**src/rtl/key_pkg.sv**
```systemverilog
// Shared definitions for the push-button debouncer.
// Latency: n/a (types and constants only).
// Backpressure: n/a.
//
// Contents: per-channel FSM state encoding and default timing constants
// for a 50 MHz core clock (20 ms debounce, 1 s long-press).
package key_pkg;

    typedef enum logic [1:0] {
        ST_IDLE         = 2'd0,
        ST_PRESS_WAIT   = 2'd1,
        ST_PRESSED      = 2'd2,
        ST_RELEASE_WAIT = 2'd3
    } key_state_t;

    localparam int KEY_DEBOUNCE_CYCLES = 1000000;
    localparam int KEY_LONG_CYCLES     = 50000000;

endpackage

```
**src/rtl/key_debounce_ch.sv**
```systemverilog
// One-key debouncer: 2-flop synchronizer, 4-state FSM, shared counter, pulse flops.
// Latency: press/release reported DEBOUNCE_CYCLES+3 edges after a stable level change.
// Backpressure: none; pulses are fire-and-forget single-cycle strobes.
//
// Ports:
//   clk         rising-edge clock
//   rst         synchronous active-high reset
//   key_n       raw asynchronous button, 0 = pressed
//   key_level   debounced level, 1 = pressed (registered)
//   key_press   one-cycle pulse on debounced press
//   key_release one-cycle pulse on debounced release
//   key_long    one-cycle pulse once per press after LONG_CYCLES held
module key_debounce_ch
    import key_pkg::*;
#(
    parameter int DEBOUNCE_CYCLES = KEY_DEBOUNCE_CYCLES,
    parameter int LONG_CYCLES     = KEY_LONG_CYCLES
) (
    input  logic clk,
    input  logic rst,
    input  logic key_n,
    output logic key_level,
    output logic key_press,
    output logic key_release,
    output logic key_long
);

    // LONG_CYCLES-1 always fits in $clog2(LONG_CYCLES) bits, and the
    // counter saturates there, so it can never wrap.
    localparam int CNT_W = $clog2(LONG_CYCLES);
    localparam logic [CNT_W-1:0] DB_LAST   = CNT_W'(DEBOUNCE_CYCLES - 1);
    localparam logic [CNT_W-1:0] LONG_LAST = CNT_W'(LONG_CYCLES - 1);

    logic             r_sync1;
    logic             r_sync2;
    key_state_t       r_state;
    logic [CNT_W-1:0] r_cnt;
    logic             r_long_done;
    logic             r_level;
    logic             r_press;
    logic             r_release;
    logic             r_long;
    logic             w_pressed;

    assign w_pressed = ~r_sync2;

    always_ff @(posedge clk) begin
        if (rst) begin
            // Synchronizer parks at "released" so a key held through reset
            // is seen as a fresh falling edge afterwards.
            r_sync1     <= 1'b1;
            r_sync2     <= 1'b1;
            r_state     <= ST_IDLE;
            r_cnt       <= '0;
            r_long_done <= 1'b0;
            r_level     <= 1'b0;
            r_press     <= 1'b0;
            r_release   <= 1'b0;
            r_long      <= 1'b0;
        end else begin
            r_sync1   <= key_n;
            r_sync2   <= r_sync1;
            r_press   <= 1'b0;
            r_release <= 1'b0;
            r_long    <= 1'b0;

            case (r_state)
                ST_IDLE: begin
                    if (w_pressed) begin
                        r_state <= ST_PRESS_WAIT;
                        r_cnt   <= '0;
                    end
                end

                ST_PRESS_WAIT: begin
                    if (!w_pressed) begin
                        // Bounce rejected silently.
                        r_state     <= ST_IDLE;
                        r_cnt       <= '0;
                        r_long_done <= 1'b0;
                    end else if (r_cnt == DB_LAST) begin
                        r_state <= ST_PRESSED;
                        r_cnt   <= '0;
                        r_press <= 1'b1;
                        r_level <= 1'b1;
                    end else begin
                        r_cnt <= r_cnt + 1'b1;
                    end
                end

                ST_PRESSED: begin
                    if (!w_pressed) begin
                        r_state <= ST_RELEASE_WAIT;
                        r_cnt   <= '0;
                    end else if (r_cnt == LONG_LAST) begin
                        // Counter holds at its ceiling; long_done keeps
                        // the strobe to a single pulse per press.
                        if (!r_long_done) begin
                            r_long      <= 1'b1;
                            r_long_done <= 1'b1;
                        end
                    end else begin
                        r_cnt <= r_cnt + 1'b1;
                    end
                end

                ST_RELEASE_WAIT: begin
                    if (w_pressed) begin
                        // Release glitch: back to held, long timer restarts
                        // but an already-fired long press is not re-armed.
                        r_state <= ST_PRESSED;
                        r_cnt   <= '0;
                    end else if (r_cnt == DB_LAST) begin
                        r_state     <= ST_IDLE;
                        r_cnt       <= '0;
                        r_long_done <= 1'b0;
                        r_release   <= 1'b1;
                        r_level     <= 1'b0;
                    end else begin
                        r_cnt <= r_cnt + 1'b1;
                    end
                end

                default: begin
                    r_state <= ST_IDLE;
                    r_cnt   <= '0;
                end
            endcase
        end
    end

    assign key_level   = r_level;
    assign key_press   = r_press;
    assign key_release = r_release;
    assign key_long    = r_long;

endmodule

```
**src/rtl/key_debounce.sv**
```systemverilog
// N_KEYS independent push-button debouncers with press/release/long-press strobes.
// Latency: DEBOUNCE_CYCLES+3 edges from stable level change to pulse/level update.
// Backpressure: none; all strobes are registered single-cycle enables in the clk domain.
//
// Ports:
//   clk               rising-edge clock
//   rst               synchronous active-high reset
//   key_n[N_KEYS]     raw asynchronous buttons, 0 = pressed
//   key_level[N_KEYS] debounced level, 1 = pressed
//   key_press[N_KEYS] one-cycle press strobe per key
//   key_release[N_KEYS] one-cycle release strobe per key
//   key_long[N_KEYS]  one-cycle long-press strobe per key
module key_debounce
    import key_pkg::*;
#(
    parameter int N_KEYS          = 4,
    parameter int DEBOUNCE_CYCLES = KEY_DEBOUNCE_CYCLES,
    parameter int LONG_CYCLES     = KEY_LONG_CYCLES
) (
    input  logic              clk,
    input  logic              rst,
    input  logic [N_KEYS-1:0] key_n,
    output logic [N_KEYS-1:0] key_level,
    output logic [N_KEYS-1:0] key_press,
    output logic [N_KEYS-1:0] key_release,
    output logic [N_KEYS-1:0] key_long
);

    if (DEBOUNCE_CYCLES < 2) begin : g_bad_debounce
        $error("key_debounce: DEBOUNCE_CYCLES must be at least 2");
    end
    if (LONG_CYCLES <= DEBOUNCE_CYCLES) begin : g_bad_long
        $error("key_debounce: LONG_CYCLES must exceed DEBOUNCE_CYCLES");
    end

    for (genvar g = 0; g < N_KEYS; g++) begin : g_ch
        key_debounce_ch #(
            .DEBOUNCE_CYCLES (DEBOUNCE_CYCLES),
            .LONG_CYCLES     (LONG_CYCLES)
        ) u_ch (
            .clk         (clk),
            .rst         (rst),
            .key_n       (key_n[g]),
            .key_level   (key_level[g]),
            .key_press   (key_press[g]),
            .key_release (key_release[g]),
            .key_long    (key_long[g])
        );
    end

endmodule

```
**config.mk**
```make
export PLATFORM = asap7
export DESIGN_NAME = key_debounce
export DESIGN_NICKNAME = d
export VERILOG_FILES = /design/src/rtl/key_pkg.sv /design/src/rtl/key_debounce_ch.sv /design/src/rtl/key_debounce.sv
export SDC_FILE = /design/constraint.sdc
export NUM_CORES = 1
export LEC_CHECK = 0
export BUFFER_PORTS_ARGS = -buffer_cell BUFx2_ASAP7_75t_R
export CAP_MARGIN = 20
export CORE_MARGIN = 2
export CORE_UTILIZATION = 43
export CORNER = TC
export DETAILED_ROUTE_END_ITERATION = 7
export PLACE_DENSITY = 0.63
export SLEW_MARGIN = 5
export SYNTH_ARGS = -nofsm -noshare
export SYNTH_HDL_FRONTEND = slang
export SYNTH_HIERARCHICAL = 1
export SYNTH_MINIMUM_KEEP_SIZE = 0
export SYNTH_SLANG_ARGS = --single-unit
```
**constraint.sdc**
```tcl
# times in ps, capacitances in fF
create_clock -name clk -period 1000 [get_ports clk]
set_clock_uncertainty 10 [all_clocks]
set_input_delay 300 -clock clk [delete_from_list [all_inputs] [get_ports clk]]
set_output_delay 300 -clock clk [all_outputs]
set_load 2 [all_outputs]
```
**asap7_excerpts/config.mk**
```make
# Some lines of asap7/config.mk
# A value set with ?= is a default, which the design's own settings replace.
export DONT_USE_CELLS          = *x1p*_ASAP7* *xp*_ASAP7*
export DONT_USE_CELLS          += SDF* ICG*
export MIN_ROUTING_LAYER       ?= M2
export MIN_CLK_ROUTING_LAYER   ?= M4
export MAX_ROUTING_LAYER       ?= M7
```
**asap7_excerpts/tech.lef**
```lef
# Some lines of asap7/lef/asap7_tech_1x_201209.lef
LAYER M1
  TYPE ROUTING ;
  DIRECTION VERTICAL ;
  PITCH 0.036 ;
  WIDTH 0.018 ;
END M1
LAYER M2
  TYPE ROUTING ;
  DIRECTION HORIZONTAL ;
  WIDTH 0.018 ;
  PITCH 0.045 0.036 ;
END M2
LAYER M3
  TYPE ROUTING ;
  DIRECTION VERTICAL ;
  PITCH 0.036 ;
  WIDTH 0.018 ;
END M3
LAYER M4
  TYPE ROUTING ;
  DIRECTION HORIZONTAL ;
  PITCH 0.048 ;
  WIDTH 0.024 ;
END M4
LAYER M5
  TYPE ROUTING ;
  DIRECTION VERTICAL ;
  PITCH 0.048 ;
  WIDTH 0.024 ;
END M5
LAYER M6
  TYPE ROUTING ;
  DIRECTION HORIZONTAL ;
  PITCH 0.064 ;
  WIDTH 0.032 ;
END M6
LAYER M7
  TYPE ROUTING ;
  DIRECTION VERTICAL ;
  PITCH 0.064 ;
  WIDTH 0.032 ;
  TYPE ROUTING ;
  DIRECTION VERTICAL ;
END M7
# Some lines of asap7/lef/asap7sc7p5t_28_R_1x_220121a.lef
SITE asap7sc7p5t
  CLASS CORE ;
  SIZE 0.054 BY 0.270 ;
END asap7sc7p5t
```
**asap7_excerpts/setRC.tcl**
```tcl
# Some lines of asap7/setRC.tcl
# kohm/um and fF/um, for estimates until the routed wires are extracted.
set_layer_rc -layer M2 -resistance 4.62311E-02 -capacitance 1.84542E-01
set_layer_rc -layer M3 -resistance 3.63251E-02 -capacitance 1.53955E-01
set_layer_rc -layer M4 -resistance 2.03083E-02 -capacitance 1.89434E-01
set_layer_rc -layer M5 -resistance 1.93005E-02 -capacitance 1.71593E-01
set_layer_rc -layer M6 -resistance 1.18619E-02 -capacitance 1.76146E-01
set_layer_rc -layer M7 -resistance 1.25311E-02 -capacitance 1.47030E-01
set_wire_rc -signal -resistance 3.23151E-02 -capacitance 1.73323E-01
set_wire_rc -clock -resistance 5.13971E-02 -capacitance 1.44549E-01
```
**asap7_excerpts/cells.lib**
```liberty
/* Excerpt of the cell library that the flow read, with its values unchanged. It holds, for a
   selection of cell families, the type with the most total area after synthesis (run 1). It also
   covers part of the worst setup path after layout (run 1). Some of that path's arcs have their
   delay table, with only the index points near the path's slews and loads. All files have the units
   and conditions of the first. Everything else is left out. */
/* asap7/lib/NLDM/asap7sc7p5t_AO_RVT_TT_nldm_211120.lib.gz */
library (asap7sc7p5t_AO_RVT_TT_nldm_211120) {
  delay_model : table_lookup;
  capacitive_load_unit (1,ff);
  leakage_power_unit : "1pW";
  time_unit : "1ps";
  voltage_unit : "1V";
  input_threshold_pct_fall : 50;
  input_threshold_pct_rise : 50;
  nom_temperature : 25;
  nom_voltage : 0.7;
  output_threshold_pct_fall : 50;
  output_threshold_pct_rise : 50;
  slew_lower_threshold_pct_fall : 10;
  slew_lower_threshold_pct_rise : 10;
  slew_upper_threshold_pct_fall : 90;
  slew_upper_threshold_pct_rise : 90;
  operating_conditions (PVT_0P7V_25C) {
    process : 1;
    temperature : 25;
    voltage : 0.7;
  }
  cell (AO31x2_ASAP7_75t_R) {
    area : 0.23328;
    leakage_power () {
      value : 216.797;
    }
    pin (Y) {
      direction : output;
      function : "(A1 * A2 * A3) + (B)";
    }
    pin (A1) {
      direction : input;
      capacitance : 1.10756;
      rise_capacitance : 1.09548;
      fall_capacitance : 1.10756;
    }
    pin (A2) {
      direction : input;
      capacitance : 1.03094;
      rise_capacitance : 1.03094;
      fall_capacitance : 1.02899;
    }
    pin (A3) {
      direction : input;
      capacitance : 1.02065;
      rise_capacitance : 1.02065;
      fall_capacitance : 1.01781;
    }
    pin (B) {
      direction : input;
      capacitance : 0.911775;
      rise_capacitance : 0.911775;
      fall_capacitance : 0.910546;
    }
  }
}
/* asap7/lib/NLDM/asap7sc7p5t_INVBUF_RVT_TT_nldm_220122.lib.gz */
library (asap7sc7p5t_INVBUF_RVT_TT_nldm_211120) {
  lu_table_template (delay_template_7x7_x1) {
    variable_1 : input_net_transition;
    variable_2 : total_output_net_capacitance;
  }
  cell (BUFx2_ASAP7_75t_R) {
    area : 0.0729;
    pin (Y) {
      direction : output;
      function : "A";
      timing () {
        related_pin : "A";
        timing_sense : positive_unate;
        timing_type : combinational;
        cell_fall (delay_template_7x7_x1) {
          index_1 ("5, 10, 20");
          index_2 ("11.52, 23.04, 46.08");
          values ( \
            "36.4587, 55.2937, 92.8053", \
            "38.1668, 57.0363, 94.5265", \
            "41.7962, 60.6564, 98.2173" \
          );
        }
      }
    }
    pin (A) {
      direction : input;
      capacitance : 0.534279;
      rise_capacitance : 0.534279;
      fall_capacitance : 0.53423;
    }
  }
  cell (INVx1_ASAP7_75t_R) {
    area : 0.04374;
    leakage_power () {
      value : 51.1588;
    }
    pin (Y) {
      direction : output;
      function : "!A";
    }
    pin (A) {
      direction : input;
      capacitance : 0.619928;
      rise_capacitance : 0.619928;
      fall_capacitance : 0.619647;
    }
  }
}
/* asap7/lib/NLDM/asap7sc7p5t_SEQ_RVT_TT_nldm_220123.lib */
library (asap7sc7p5t_SEQ_RVT_TT_nldm_220123) {
  cell (DFFHQNx1_ASAP7_75t_R) {
    area : 0.2916;
    leakage_power () {
      value : 229.737;
    }
    pin (QN) {
      direction : output;
      function : "IQN";
    }
    pin (CLK) {
      direction : input;
      capacitance : 0.474736;
      rise_capacitance : 0.474467;
      fall_capacitance : 0.474736;
    }
    pin (D) {
      direction : input;
      capacitance : 0.558822;
      rise_capacitance : 0.558822;
      fall_capacitance : 0.555706;
    }
    ff (IQN,IQNN) {
      clocked_on : "CLK";
      next_state : "!D";
    }
  }
}
/* asap7/lib/NLDM/asap7sc7p5t_SIMPLE_RVT_TT_nldm_211120.lib.gz */
library (asap7sc7p5t_SIMPLE_RVT_TT_nldm_211120) {
  lu_table_template (delay_template_7x7_x1) {
    variable_1 : input_net_transition;
    variable_2 : total_output_net_capacitance;
  }
  cell (AND3x1_ASAP7_75t_R) {
    area : 0.08748;
    leakage_power () {
      value : 100.76;
    }
    pin (Y) {
      direction : output;
      function : "(A * B * C)";
    }
    pin (A) {
      direction : input;
      capacitance : 0.589755;
      rise_capacitance : 0.589102;
      fall_capacitance : 0.589755;
    }
    pin (B) {
      direction : input;
      capacitance : 0.553015;
      rise_capacitance : 0.553015;
      fall_capacitance : 0.541101;
    }
    pin (C) {
      direction : input;
      capacitance : 0.55229;
      rise_capacitance : 0.55229;
      fall_capacitance : 0.539277;
    }
  }
  cell (AND3x2_ASAP7_75t_R) {
    area : 0.10206;
    pin (Y) {
      direction : output;
      function : "(A * B * C)";
      timing () {
        related_pin : "A";
        timing_sense : positive_unate;
        timing_type : combinational;
        cell_rise (delay_template_7x7_x1) {
          index_1 ("160, 320");
          index_2 ("1.44, 2.88");
          values ( \
            "56.9629, 61.4955", \
            "72.672, 77.6638" \
          );
        }
      }
    }
    pin (A) {
      direction : input;
      capacitance : 0.590458;
      rise_capacitance : 0.589166;
      fall_capacitance : 0.590458;
    }
    pin (B) {
      direction : input;
      capacitance : 0.550805;
      rise_capacitance : 0.550805;
      fall_capacitance : 0.539369;
    }
    pin (C) {
      direction : input;
      capacitance : 0.584114;
      rise_capacitance : 0.584114;
      fall_capacitance : 0.571866;
    }
  }
  cell (NAND2x1_ASAP7_75t_R) {
    area : 0.08748;
    pin (Y) {
      direction : output;
      function : "(!A) + (!B)";
      timing () {
        related_pin : "A";
        timing_sense : negative_unate;
        timing_type : combinational;
        cell_rise (delay_template_7x7_x1) {
          index_1 ("10, 20");
          index_2 ("11.52, 23.04");
          values ( \
            "55.2153, 100.62", \
            "58.8838, 104.254" \
          );
        }
      }
    }
    pin (A) {
      direction : input;
      capacitance : 0.990183;
      rise_capacitance : 0.990183;
      fall_capacitance : 0.953971;
    }
    pin (B) {
      direction : input;
      capacitance : 0.990331;
      rise_capacitance : 0.988843;
      fall_capacitance : 0.990331;
    }
  }
  cell (OR4x1_ASAP7_75t_R) {
    area : 0.10206;
    leakage_power () {
      value : 88.8269;
    }
    pin (Y) {
      direction : output;
      function : "(A) + (B) + (C) + (D)";
      timing () {
        related_pin : "B";
        timing_sense : positive_unate;
        timing_type : combinational;
        cell_fall (delay_template_7x7_x1) {
          index_1 ("80, 160");
          index_2 ("0.72, 1.44");
          values ( \
            "49.3899, 53.6617", \
            "60.6361, 65.0833" \
          );
        }
      }
    }
    pin (A) {
      direction : input;
      capacitance : 0.596175;
      rise_capacitance : 0.596175;
      fall_capacitance : 0.592498;
    }
    pin (B) {
      direction : input;
      capacitance : 0.551855;
      rise_capacitance : 0.541074;
      fall_capacitance : 0.551855;
    }
    pin (C) {
      direction : input;
      capacitance : 0.547777;
      rise_capacitance : 0.537029;
      fall_capacitance : 0.547777;
    }
    pin (D) {
      direction : input;
      capacitance : 0.567232;
      rise_capacitance : 0.554792;
      fall_capacitance : 0.567232;
    }
  }
}
```
; Cells and area after synthesis (run 1), for the excerpt's cell types
[synth_cells_by_type]
columns = cell, count, total_area_um2
row1 = DFFHQNx1, 140, 40.824
row2 = AND3x1, 63, 5.511
row3 = INVx1, 119, 5.205
row4 = AO31x2, 21, 4.899
row5 = OR4x1, 48, 4.899
row6 = NAND2x1, 48, 4.199
row7 = BUFx2, 34, 2.479
row8 = AND3x2, 1, 0.102
row9 = other types (26), 412, 45.023
row10 = all cells, 886, 113.141

; Cell delays on the worst setup path of the routed design (run 1)
; Extracted parasitics: loads include the wires, and delays are computed at the effective capacitance, not at the whole load.
[layout_launch]
path_kind = input to register
port_arrival_ps = 300.0
[layout_arcs]
columns = cell, pins, edges, wire_delay_in_ps, input_slew_ps, load_cap_fF, arc_delay_ps, out_arrival_ps
row1 = BUFx2, A to Y, fall to fall, 0.1, 0.2, 33.35, 63.4, 363.5
row2 = OR4x1, B to Y, fall to fall, 1.4, 131.0, 1.01, 58.3, 423.1
row3 = NAND2x1, A to Y, fall to rise, 0.1, 18.3, 16.70, 76.2, 499.4
row4 = AND3x2, A to Y, rise to rise, 4.1, 162.8, 0.61, 54.6, 558.2
[layout_capture]
t_arrival_ps = 558.2
t_required_ps = 1054.6
setup_slack_ps = 496.4

==> results of run 1 <==
-- synthesized netlist by cell type, types with 21 or more instances --
master	n
DFFHQNx1	140
INVx1	119
AND3x1	63
OR3x1	55
NAND2x1	48
OR4x1	48
NOR2x1	42
AO21x1	41
OA211x2	38
BUFx2	34
AND4x1	33
OR2x2	31
OAI21x1	29
AND2x2	22
AO31x2	21
-- layout make-up --
cell class | count | area, um^2 | area share
clock inverters | 3 | 0.306 | 0.00254
multi-input cells | 583 | 63.4 | 0.525
inverters | 119 | 5.21 | 0.0432
clock buffers | 29 | 5.95 | 0.0493
well taps | 118 | 3.44 | 0.0285
repair buffers | 21 | 1.53 | 0.0127
flip-flops and latches | 140 | 40.8 | 0.338
-- report_power, final --
| group | internal (mW) | total, mW | leakage (nW) | switching (mW) |
|---|---|---|---|---|
| clock | 0.125 | 0.193 | 9.27 | 0.0686 |
| combinational | 0.00227 | 0.00970 | 69.0 | 0.00736 |
| sequential | 0.167 | 0.168 | 30.6 | 0.00101 |
-- routing by layer --
metal / track usage / vias to the layer above / part of all wire
M1: - / 3142 / -
M2: 0.144 / 4234 / 0.43
M3: 0.120 / 335 / 0.49
M4: 0.0169 / 38 / 0.068
M5: 0.0138 / 0 / 0.017
M6: 0 / 0 / 0
M7: 0 / - / 0
-- worst max-delay path by stage --
stage                                  end  slack [ps]  cells after the start
floorplan           g_ch[3].u_ch/r_cnt[23]         521                      5
global placement    g_ch[3].u_ch/r_cnt[23]         408                      4
detailed placement  g_ch[3].u_ch/r_cnt[23]         406                      4
CTS                 g_ch[3].u_ch/r_cnt[23]         494                      4
global route        g_ch[3].u_ch/r_cnt[23]         488                      4
finish              g_ch[3].u_ch/r_cnt[23]         496                      4
-- cell families (layout without fill, tap and decap cells) --
group	Yosys count	count (layout)	share of synthesized area
AOI/OAI and AO/OA	163	163	0.188
buffers and inverters	163	172	0.0793
DFF	140	140	0.361
xor gates and xnor gates	18	18	0.0255
and+or+nand+nor	402	402	0.346
-- through the flow --
stage	instance area [um^2]	worst slack (ps)	hold slack, ps
floorplan	113	521	35.7
global placement	114	408	35.8
detailed placement	114	406	36.0
CTS	121	494	33.4
global route	121	488	35.2
finish	121	496	33.2
-- worst max-delay path, cell delays in order --
cell	delay [ps]
BUFx2	63
OR4x1	58
NAND2x1	76
AND3x2	55
==> metrics.md, run 1 <==
| Metric | Value |
|---|---|
| Status | `finished, final reports clean` |
| Total negative setup slack | `0 ps` |
| Peak Freq | `about 2.0 GHz` |
| Layout Nets | `roughly 890` |
| Register area share after synthesis | `0.361` |
| Post-CTS Setup Inserts | `0` |
| Avg WL per Cell | `~2.0 um` |
| Commonest cells after routing, fill and taps aside | `DFFHQNx1 (140), INVx1 (119), AND3x1 (63)` |
| Worst IR Drop VDD | `1.63 mV` |
| Tmin final | `roughly 500 ps` |
| Fillers | `1290` |
| Largest regs | `g_ch.u_ch/r_cnt (104), g_ch.u_ch/r_state (8)` |
| Tot GR Track Use | `0.0607` |
| Fin util | `0.469` |
| Placed Cells incl. Taps | `just under 1000` |
| CTS Buf Count | `17` |
| Largest register FFs | `104` |
| CTS Hold Bufs | `0` |
| #FFs+latches synth | `140` |
| Max-cap viol count | `0` |
| Top cells by area, synth | `DFFHQNx1 (36%), AND3x1 (4.9%), INVx1 (4.6%), AO31x2 (4.3%), OR4x1 (4.3%)` |
| Final wirelength | `2.07 mm` |
| Share of cells above drive strength 1 | `0.225` |
| Clock Tree Root | `BUFx4` |
| DRC | `0` |
| Reg2Reg Setup Slack | `~620 ps` |
| Endpoint, Worst Hold | `g_ch[0].u_ch/r_sync2` |
| Antenna viol nets, final | `0` |
| Critical path arrival | `roughly 560 ps` |
| Clock slew at reported path FFs | `approximately 15 ps` |
| Site Rows | `between 50 and 60` |
| Clock buffer depth | `2` |
| Avg Inst Size Synth | `between 0.1 and 0.15 um^2` |
| DIE HEIGHT | `just over 20 um` |
| Fin. max-slew vios | `0` |
| Crit. Startpoint | `rst` |
| Most used DFF post-synth | `DFFHQNx1` |
| Die ar. | `roughly 400 um^2` |
| Reg-to-Reg Start | `g_ch[3].u_ch/r_cnt[0]` |
| Static Leak | `between 100 and 150 nW` |
| Hold_sp | `g_ch[0].u_ch/r_sync1` |
| CTS resizes | `0` |
| M3 wire len | `around 1 mm` |
| Largest net degree at the start of global routing | `36` |
| Die span in x | `just over 20 um` |
| Hold Vio Cnt, Final | `0` |
| Clk sinks | `140` |
| Gp weighted congestion | `around 0.56` |
| Most flops, register | `g_ch.u_ch/r_cnt` |
| Initial core utilization | `0.440` |
| TritonCTS clock tree | `done` |
| CORE AREA | `roughly 260 um^2` |
| Routed length on M2 | `about 890 um` |
| Total power draw | `about 370 uW` |
| Slew @ Worst Pin | `between 150 and 200 ps` |
| H-tree level count | `4` |
| Top cell type's share of synthesized area | `0.361` |
| Worst R2R Path Depth | `6` |
| First-pass GRT wire length | `approximately 3.4 mm` |
| Via count | `7749` |
| Worst hold-check path type | `reg2reg` |
| Grt ovf | `0` |
| RSZ-0062 raised after global routing | `no` |
| Yosys top cell by area | `DFFHQNx1` |
| Crit path max fanout | `35` |
| Worst skew pair latency | `between 80 and 90 ps` |
| Io pins | `22` |
| Synth async-reset ratio | `0` |
| PD cells | `3070 mW/mm^2` |
| Netlist cell types | `34` |
| Final worst path period share | `0.504` |
| Crit Path Category | `in2reg` |
| Final setup vio count | `0` |
| Synth Instances | `about 900` |
| Detailed Place HPWL | `between 1 and 1.5 mm` |
| Fin cells | `1013` |
| Required time of the critical path | `~1100 ps` |
| Most common cell after layout, fill and taps aside | `DFFHQNx1` |
| DRT Pass-1 Iters | `3` |
| Crit Reg-Reg Endpoint | `g_ch[3].u_ch/r_cnt[22]` |
| PortBufs | `21` |
| First DRT Iteration DRCs | `141` |
| Number of diodes | `0` |
| Vias in the first global route | `about 7000` |
| Hold path depth | `1` |
| Crit end category | `flop` |
| M4 routed WL | `140 um` |
| Max transition margin | `0.479` |
| Post-Syn Nets | `a little under 900` |
| Number of vias per cell | `7.65` |
| Synthesized area | `between 100 and 150 um^2` |
| Yosys Warn Count | `36` |
| CP Launch Type | `primary input` |
| Area delta synth->final | `6.60%` |
(Power assumes the default switching activity.)
==> inputs of run 2 (changes only) <==
PLACE_DENSITY = 0.65   (was 0.63)
clock period = 460 ps   (was 1000 ps; I/O delays follow)
==> run 2 against run 1 <==
Largest cell class unchanged. Sequential power increased by 120%. First-iteration DRC count is 38% higher. Utilization fell by 0.24 points. Largest power group unchanged. Sequential cell count unchanged. Worst hold slack improved by 3.0 ps. Clock power up 90%.
==> metrics.md, run 2 (synthesis results as in run 1) <==
| Metric | Value |
|---|---|
| Status | `finished, final reports clean` |
| Number of vias per cell | `7.62` |
| Fin util | `0.466` |
| Largest register FFs | `104` |
| Commonest cells after routing, fill and taps aside | `DFFHQNx1 (140), INVx1 (119), AND3x1 (63)` |
| Detailed Place HPWL | `~1.4 mm` |
| Tmin final | `374 ps` |
| Hold Vio Cnt, Final | `0` |
| Max-cap viol count | `0` |
| Reg2Reg Setup Slack | `around 86 ps` |
| DIE HEIGHT | `between 20 and 25 um` |
| Max transition margin | `0.487` |
| Total negative setup slack | `0 ps` |
| DRT Pass-1 Iters | `3` |
| Site Rows | `just under 60` |
| Crit end category | `flop` |
| Area delta synth->final | `6.04%` |
| Crit Path Category | `reg2reg` |
| CP Launch Type | `flop` |
| Gp weighted congestion | `~0.57` |
| Final instance area | `120 um^2` |
| Layout Nets | `890` |
| Final wirelength | `between 2 and 2.5 mm` |
| Post-DP Area | `roughly 110 um^2` |
| Clock Tree Root | `BUFx4` |
| Worst R2R Path Depth | `6` |
| Worst skew pair latency | `~85 ps` |
| Fin. max-slew vios | `0` |
| Die span in x | `20.2 um` |
| Crit Reg-Reg Endpoint | `g_ch[3].u_ch/r_cnt[22]` |
| Most flops, register | `g_ch.u_ch/r_cnt` |
| Final setup vio count | `0` |
| Antenna viol nets, final | `0` |
| Grt ovf | `0` |
| Clk sinks | `140` |
| Crit path max fanout | `8` |
| Clock buffer depth | `2` |
| Largest regs | `g_ch.u_ch/r_cnt (104), g_ch.u_ch/r_state (8)` |
| Hold path depth | `1` |
| Worst hold-check path type | `reg2reg` |
| Slew @ Worst Pin | `around 160 ps` |
| Reg-to-Reg Start | `g_ch[3].u_ch/r_cnt[0]` |
| Largest net degree at the start of global routing | `24` |
| Tot GR Track Use | `0.0594` |
| M3 wire len | `a little under 1 mm` |
| Most common cell after layout, fill and taps aside | `DFFHQNx1` |
| DRC | `0` |
| Initial core utilization | `0.440` |
| Vias in the first global route | `6925` |
| Number of diodes | `0` |
| Post-CTS Setup Inserts | `0` |
| Avg WL per Cell | `roughly 2 um` |
| Crit. Startpoint | `g_ch[3].u_ch/r_cnt[0]` |
| RSZ-0062 raised after global routing | `no` |
| First-pass GRT wire length | `~3.3 mm` |
| Share of cells above drive strength 1 | `0.226` |
| Critical path arrival | `approximately 430 ps` |
| CTS Hold Bufs | `0` |
| Required time of the critical path | `approximately 520 ps` |
| Clock slew at reported path FFs | `roughly 15 ps` |
| PD cells | `between 6000 and 7000 mW/mm^2` |
| Die ar. | `slightly above 400 um^2` |
| TritonCTS clock tree | `done` |
| Critical Path Sink | `g_ch[3].u_ch/r_cnt[22]` |
| Worst IR Drop VDD | `2.73 mV` |
| Via count | `slightly below 8000` |
| Peak Freq | `~2.7 GHz` |
| M4 routed WL | `about 130 um` |
| CORE AREA | `257 um^2` |
| Io pins | `22` |
| Static Leak | `108 nW` |
| H-tree level count | `4` |
| PortBufs | `21` |
| First DRT Iteration DRCs | `about 200` |
| Routed length on M2 | `approximately 880 um` |
| CTS resizes | `0` |
| Final worst path period share | `0.814` |
| CTS Buf Count | `17` |
## run 2: through the flow
stage               hold slack (ps)  std cells  total power, mW  setup WS, ps
floorplan                      35.7        886            0.396           110
global placement               35.9        983            0.398          88.4
detailed placement             36.9        983            0.398          86.8
CTS                            36.7       1015            0.758          87.4
global route                   37.3       1015            0.770          76.0
finish                         36.2       1015            0.753          85.7
## run 2: per-layer routing
layer / share of wire / global-route usage / vias up
M1: - / - / 3146
M2: 0.44 / 0.145 / 4217
M3: 0.48 / 0.115 / 340
M4: 0.066 / 0.0144 / 34
M5: 0.014 / 0.0135 / 0
M6: 0 / 0 / 0
M7: 0 / 0 / -
## run 2: cell type report
type / instances / area [um^2]
clock buffer: 24 / 4.78
clock inverter: 8 / 0.612
fill: 1249 / 137
inverter: 119 / 5.21
multi-input combinational: 583 / 63.4
sequential: 140 / 40.8
tap: 118 / 3.44
timing repair buffer: 23 / 1.76
## run 2: where the power goes
| part | internal (mW) | total (mW) | leakage [nW] | switching, mW |
|---|---|---|---|---|
| clock network | 0.221 | 0.367 | 7.78 | 0.145 |
| logic | 0.00534 | 0.0214 | 69.3 | 0.0160 |
| registers | 0.363 | 0.365 | 30.6 | 0.00224 |
## run 2: worst max-delay path, cell delays in order, from the launching register on
cell	delay [ps]
DFFHQNx1	66
OR3x1	56
OR3x2	56
OR4x1	51
OR5x1	62
XOR2x2	40
AND2x4	18
## run 2: worst min-delay path by stage
stage | start | endpoint
2_1_floorplan | g_ch[0].u_ch/r_sync1 | g_ch[0].u_ch/r_sync2
3_3_place_gp | g_ch[0].u_ch/r_sync1 | g_ch[0].u_ch/r_sync2
3_5_place_dp | g_ch[0].u_ch/r_sync1 | g_ch[0].u_ch/r_sync2
4_1_cts | g_ch[3].u_ch/r_sync1 | g_ch[3].u_ch/r_sync2
5_1_grt | g_ch[3].u_ch/r_sync1 | g_ch[3].u_ch/r_sync2
6_report | g_ch[3].u_ch/r_sync1 | g_ch[3].u_ch/r_sync2
==> inputs of run 3 (changes only) <==
PLACE_DENSITY = 0.63   (was 0.65)
clock period = 393 ps   (was 460 ps; I/O delays follow)
==> run 3 against run 2 <==
Routed wire length rose by 6.4%. Combinational power grew 37%. Largest power group unchanged. Highest routed layer unchanged. Die area unchanged.
==> metrics.md, run 3 (synthesis results as in run 1) <==
| Metric | Value |
|---|---|
| CTS resizes | `0` |
| Slew @ Worst Pin | `slightly above 90 ps` |
| Combinational share of power | `0.033` |
| Io pins | `22` |
| Static Leak | `~110 nW` |
| Commonest cells after routing, fill and taps aside | `DFFHQNx1 (140), INVx1 (119), AND3x1 (63)` |
| Initial core utilization | `0.440` |
| Hold_sp | `g_ch[3].u_ch/r_sync1` |
| Vias in the first global route | `around 7000` |
| Final worst path period share | `0.896` |
| Routed length on M2 | `~950 um` |
| DRT Pass-1 Iters | `4` |
| Status | `finished, final reports clean` |
| Crit Reg-Reg Endpoint | `g_ch[3].u_ch/r_cnt[22]` |
| Critical path arrival | `about 410 ps` |
| Required time of the critical path | `around 450 ps` |
| Tot GR Track Use | `0.0631` |
| Layout Nets | `922` |
| Number of vias per cell | `roughly 7.5` |
| Most flops, register | `g_ch.u_ch/r_cnt` |
| Crit end category | `flop` |
| Power share of the clock group | `0.495` |
| Final setup vio count | `0` |
| Worst hold-check path type | `reg2reg` |
| Total negative setup slack | `0 ps` |
| RSZ-0062 raised after global routing | `no` |
| Tmin final | `352 ps` |
| CTS Buf Count | `17` |
| Sequential share of power | `0.473` |
| PortBufs | `21` |
| Placement Setup Slack | `around 43 ps` |
| Gp weighted congestion | `0.577` |
| Detailed Place HPWL | `1.55 mm` |
| DIE HEIGHT | `a little over 20 um` |
| Post-CTS Setup Inserts | `0` |
| DRC | `0` |
| M4 routed WL | `between 100 and 150 um` |
| Final wirelength | `~2.1 mm` |
| Crit path max fanout | `8` |
| Die ar. | `a little over 400 um^2` |
| Int Pwr | `between 700 and 800 uW` |
| Endpoint, Worst Hold | `g_ch[3].u_ch/r_sync2` |
| Psw | `approximately 190 uW` |
| PD cells | `7330 mW/mm^2` |
| Clk sinks | `between 100 and 150` |
| Fin util | `0.478` |
| Largest net degree at the start of global routing | `23` |
| Crit Path Category | `reg2reg` |
| Avg WL per Cell | `approximately 2.0 um` |
| Antenna viol nets, final | `0` |
| H-tree level count | `4` |
| First DRT Iteration DRCs | `~220` |
| Clock Tree Root | `BUFx4` |
| Via count | `roughly 7900` |
| Max transition margin | `0.709` |
| CP Launch Type | `flop` |
| Hold path depth | `1` |
| Fin cells | `between 1000 and 1500` |
| Min Hold Slack | `roughly 35 ps` |
| Placed Cells incl. Taps | `1015` |
| Worst IR Drop VDD | `approximately 3.0 mV` |
| M3 wire len | `about 1.0 mm` |
| Grt ovf | `0` |
| Reg-to-Reg Start | `g_ch[3].u_ch/r_cnt[9]` |
| Clock buffer depth | `2` |
| Number of diodes | `0` |
| Clock slew at reported path FFs | `around 15 ps` |
| Site Rows | `about 60` |
| Worst skew pair latency | `roughly 84 ps` |
| Worst R2R Path Depth | `6` |
| Largest regs | `g_ch.u_ch/r_cnt (104), g_ch.u_ch/r_state (8)` |
| Share of cells above drive strength 1 | `0.253` |
| Area delta synth->final | `8.71%` |
| Die span in x | `20.2 um` |
| Largest register FFs | `approximately 100` |
| Reg2Reg Setup Slack | `between 40 and 50 ps` |
| TritonCTS clock tree | `done` |
| Fin worst setup slack | `approximately 41 ps` |
| Switching Share | `0.216` |
| CORE AREA | `~260 um^2` |
| Most common cell after layout, fill and taps aside | `DFFHQNx1` |
| Peak Freq | `2.84 GHz` |
| Hold Vio Cnt, Final | `0` |
| Fin. max-slew vios | `0` |
| Max-cap viol count | `0` |
| First-pass GRT wire length | `3.47 mm` |
| CTS Hold Bufs | `0` |
==> run 3: cell types whose count changed in the layout (fill, tap and decap cells not counted), sizes merged <==
cell	before	now
BUF	47	81
INV	127	125
==> run 3: worst max path at each step <==
stage	from	to	cells past startpoint
floorplan	g_ch[3].u_ch/r_cnt[0]	g_ch[3].u_ch/r_cnt[22]	7
global placement	g_ch[3].u_ch/r_cnt[9]	g_ch[3].u_ch/r_cnt[22]	6
detailed placement	g_ch[3].u_ch/r_cnt[9]	g_ch[3].u_ch/r_cnt[22]	6
CTS	g_ch[3].u_ch/r_cnt[9]	g_ch[3].u_ch/r_cnt[22]	6
global route	g_ch[0].u_ch/r_cnt[1]	g_ch[0].u_ch/r_cnt[22]	5
finish	g_ch[3].u_ch/r_cnt[9]	g_ch[3].u_ch/r_cnt[22]	6
==> run 3: routing by layer <==
layer  vias to the layer above  share of wire  track usage
M7                           -              0            0
M6                           0              0            0
M5                           0          0.016       0.0150
M4                          31          0.063       0.0141
M3                         336           0.48        0.120
M2                        4308           0.45        0.157
M1                        3210              -            -
==> run 3: critical path, cell delays in order (launching register included) <==
cell,delay [ps]
DFFHQNx1,67
OR4x1,43
OR3x2,47
OR4x1,51
OR5x1,61
XOR2x2,40
AND2x4,18
==> run 3: per-stage QoR <==
step | power [mW] | area (um^2)
floorplan | 0.464 | 113
global placement | 0.469 | 117
detailed placement | 0.469 | 117
CTS | 0.906 | 123
global route | 0.921 | 123
finish | 0.901 | 123
==> run 3: cell type report <==
| cell class | count | area [um^2] |
|---|---|---|
| fill | 1288 | 134 |
| multi-input combinational | 583 | 63.4 |
| sequential | 140 | 40.8 |
| inverter | 119 | 5.21 |
| clock buffer | 26 | 5.10 |
| timing repair buffer | 55 | 4.56 |
| tap | 118 | 3.44 |
| clock inverter | 6 | 0.510 |
==> run 3: power by group through the flow <==
| stage | registers [mW] | clock network (mW) | logic (mW) |
|---|---|---|---|
| floorplan | 0.439 | 0 | 0.0252 |
| global placement | 0.439 | 0 | 0.0295 |
| detailed placement | 0.439 | 0 | 0.0293 |
| CTS | 0.426 | 0.451 | 0.0295 |
| global route | 0.425 | 0.465 | 0.0310 |
| finish | 0.426 | 0.446 | 0.0293 |
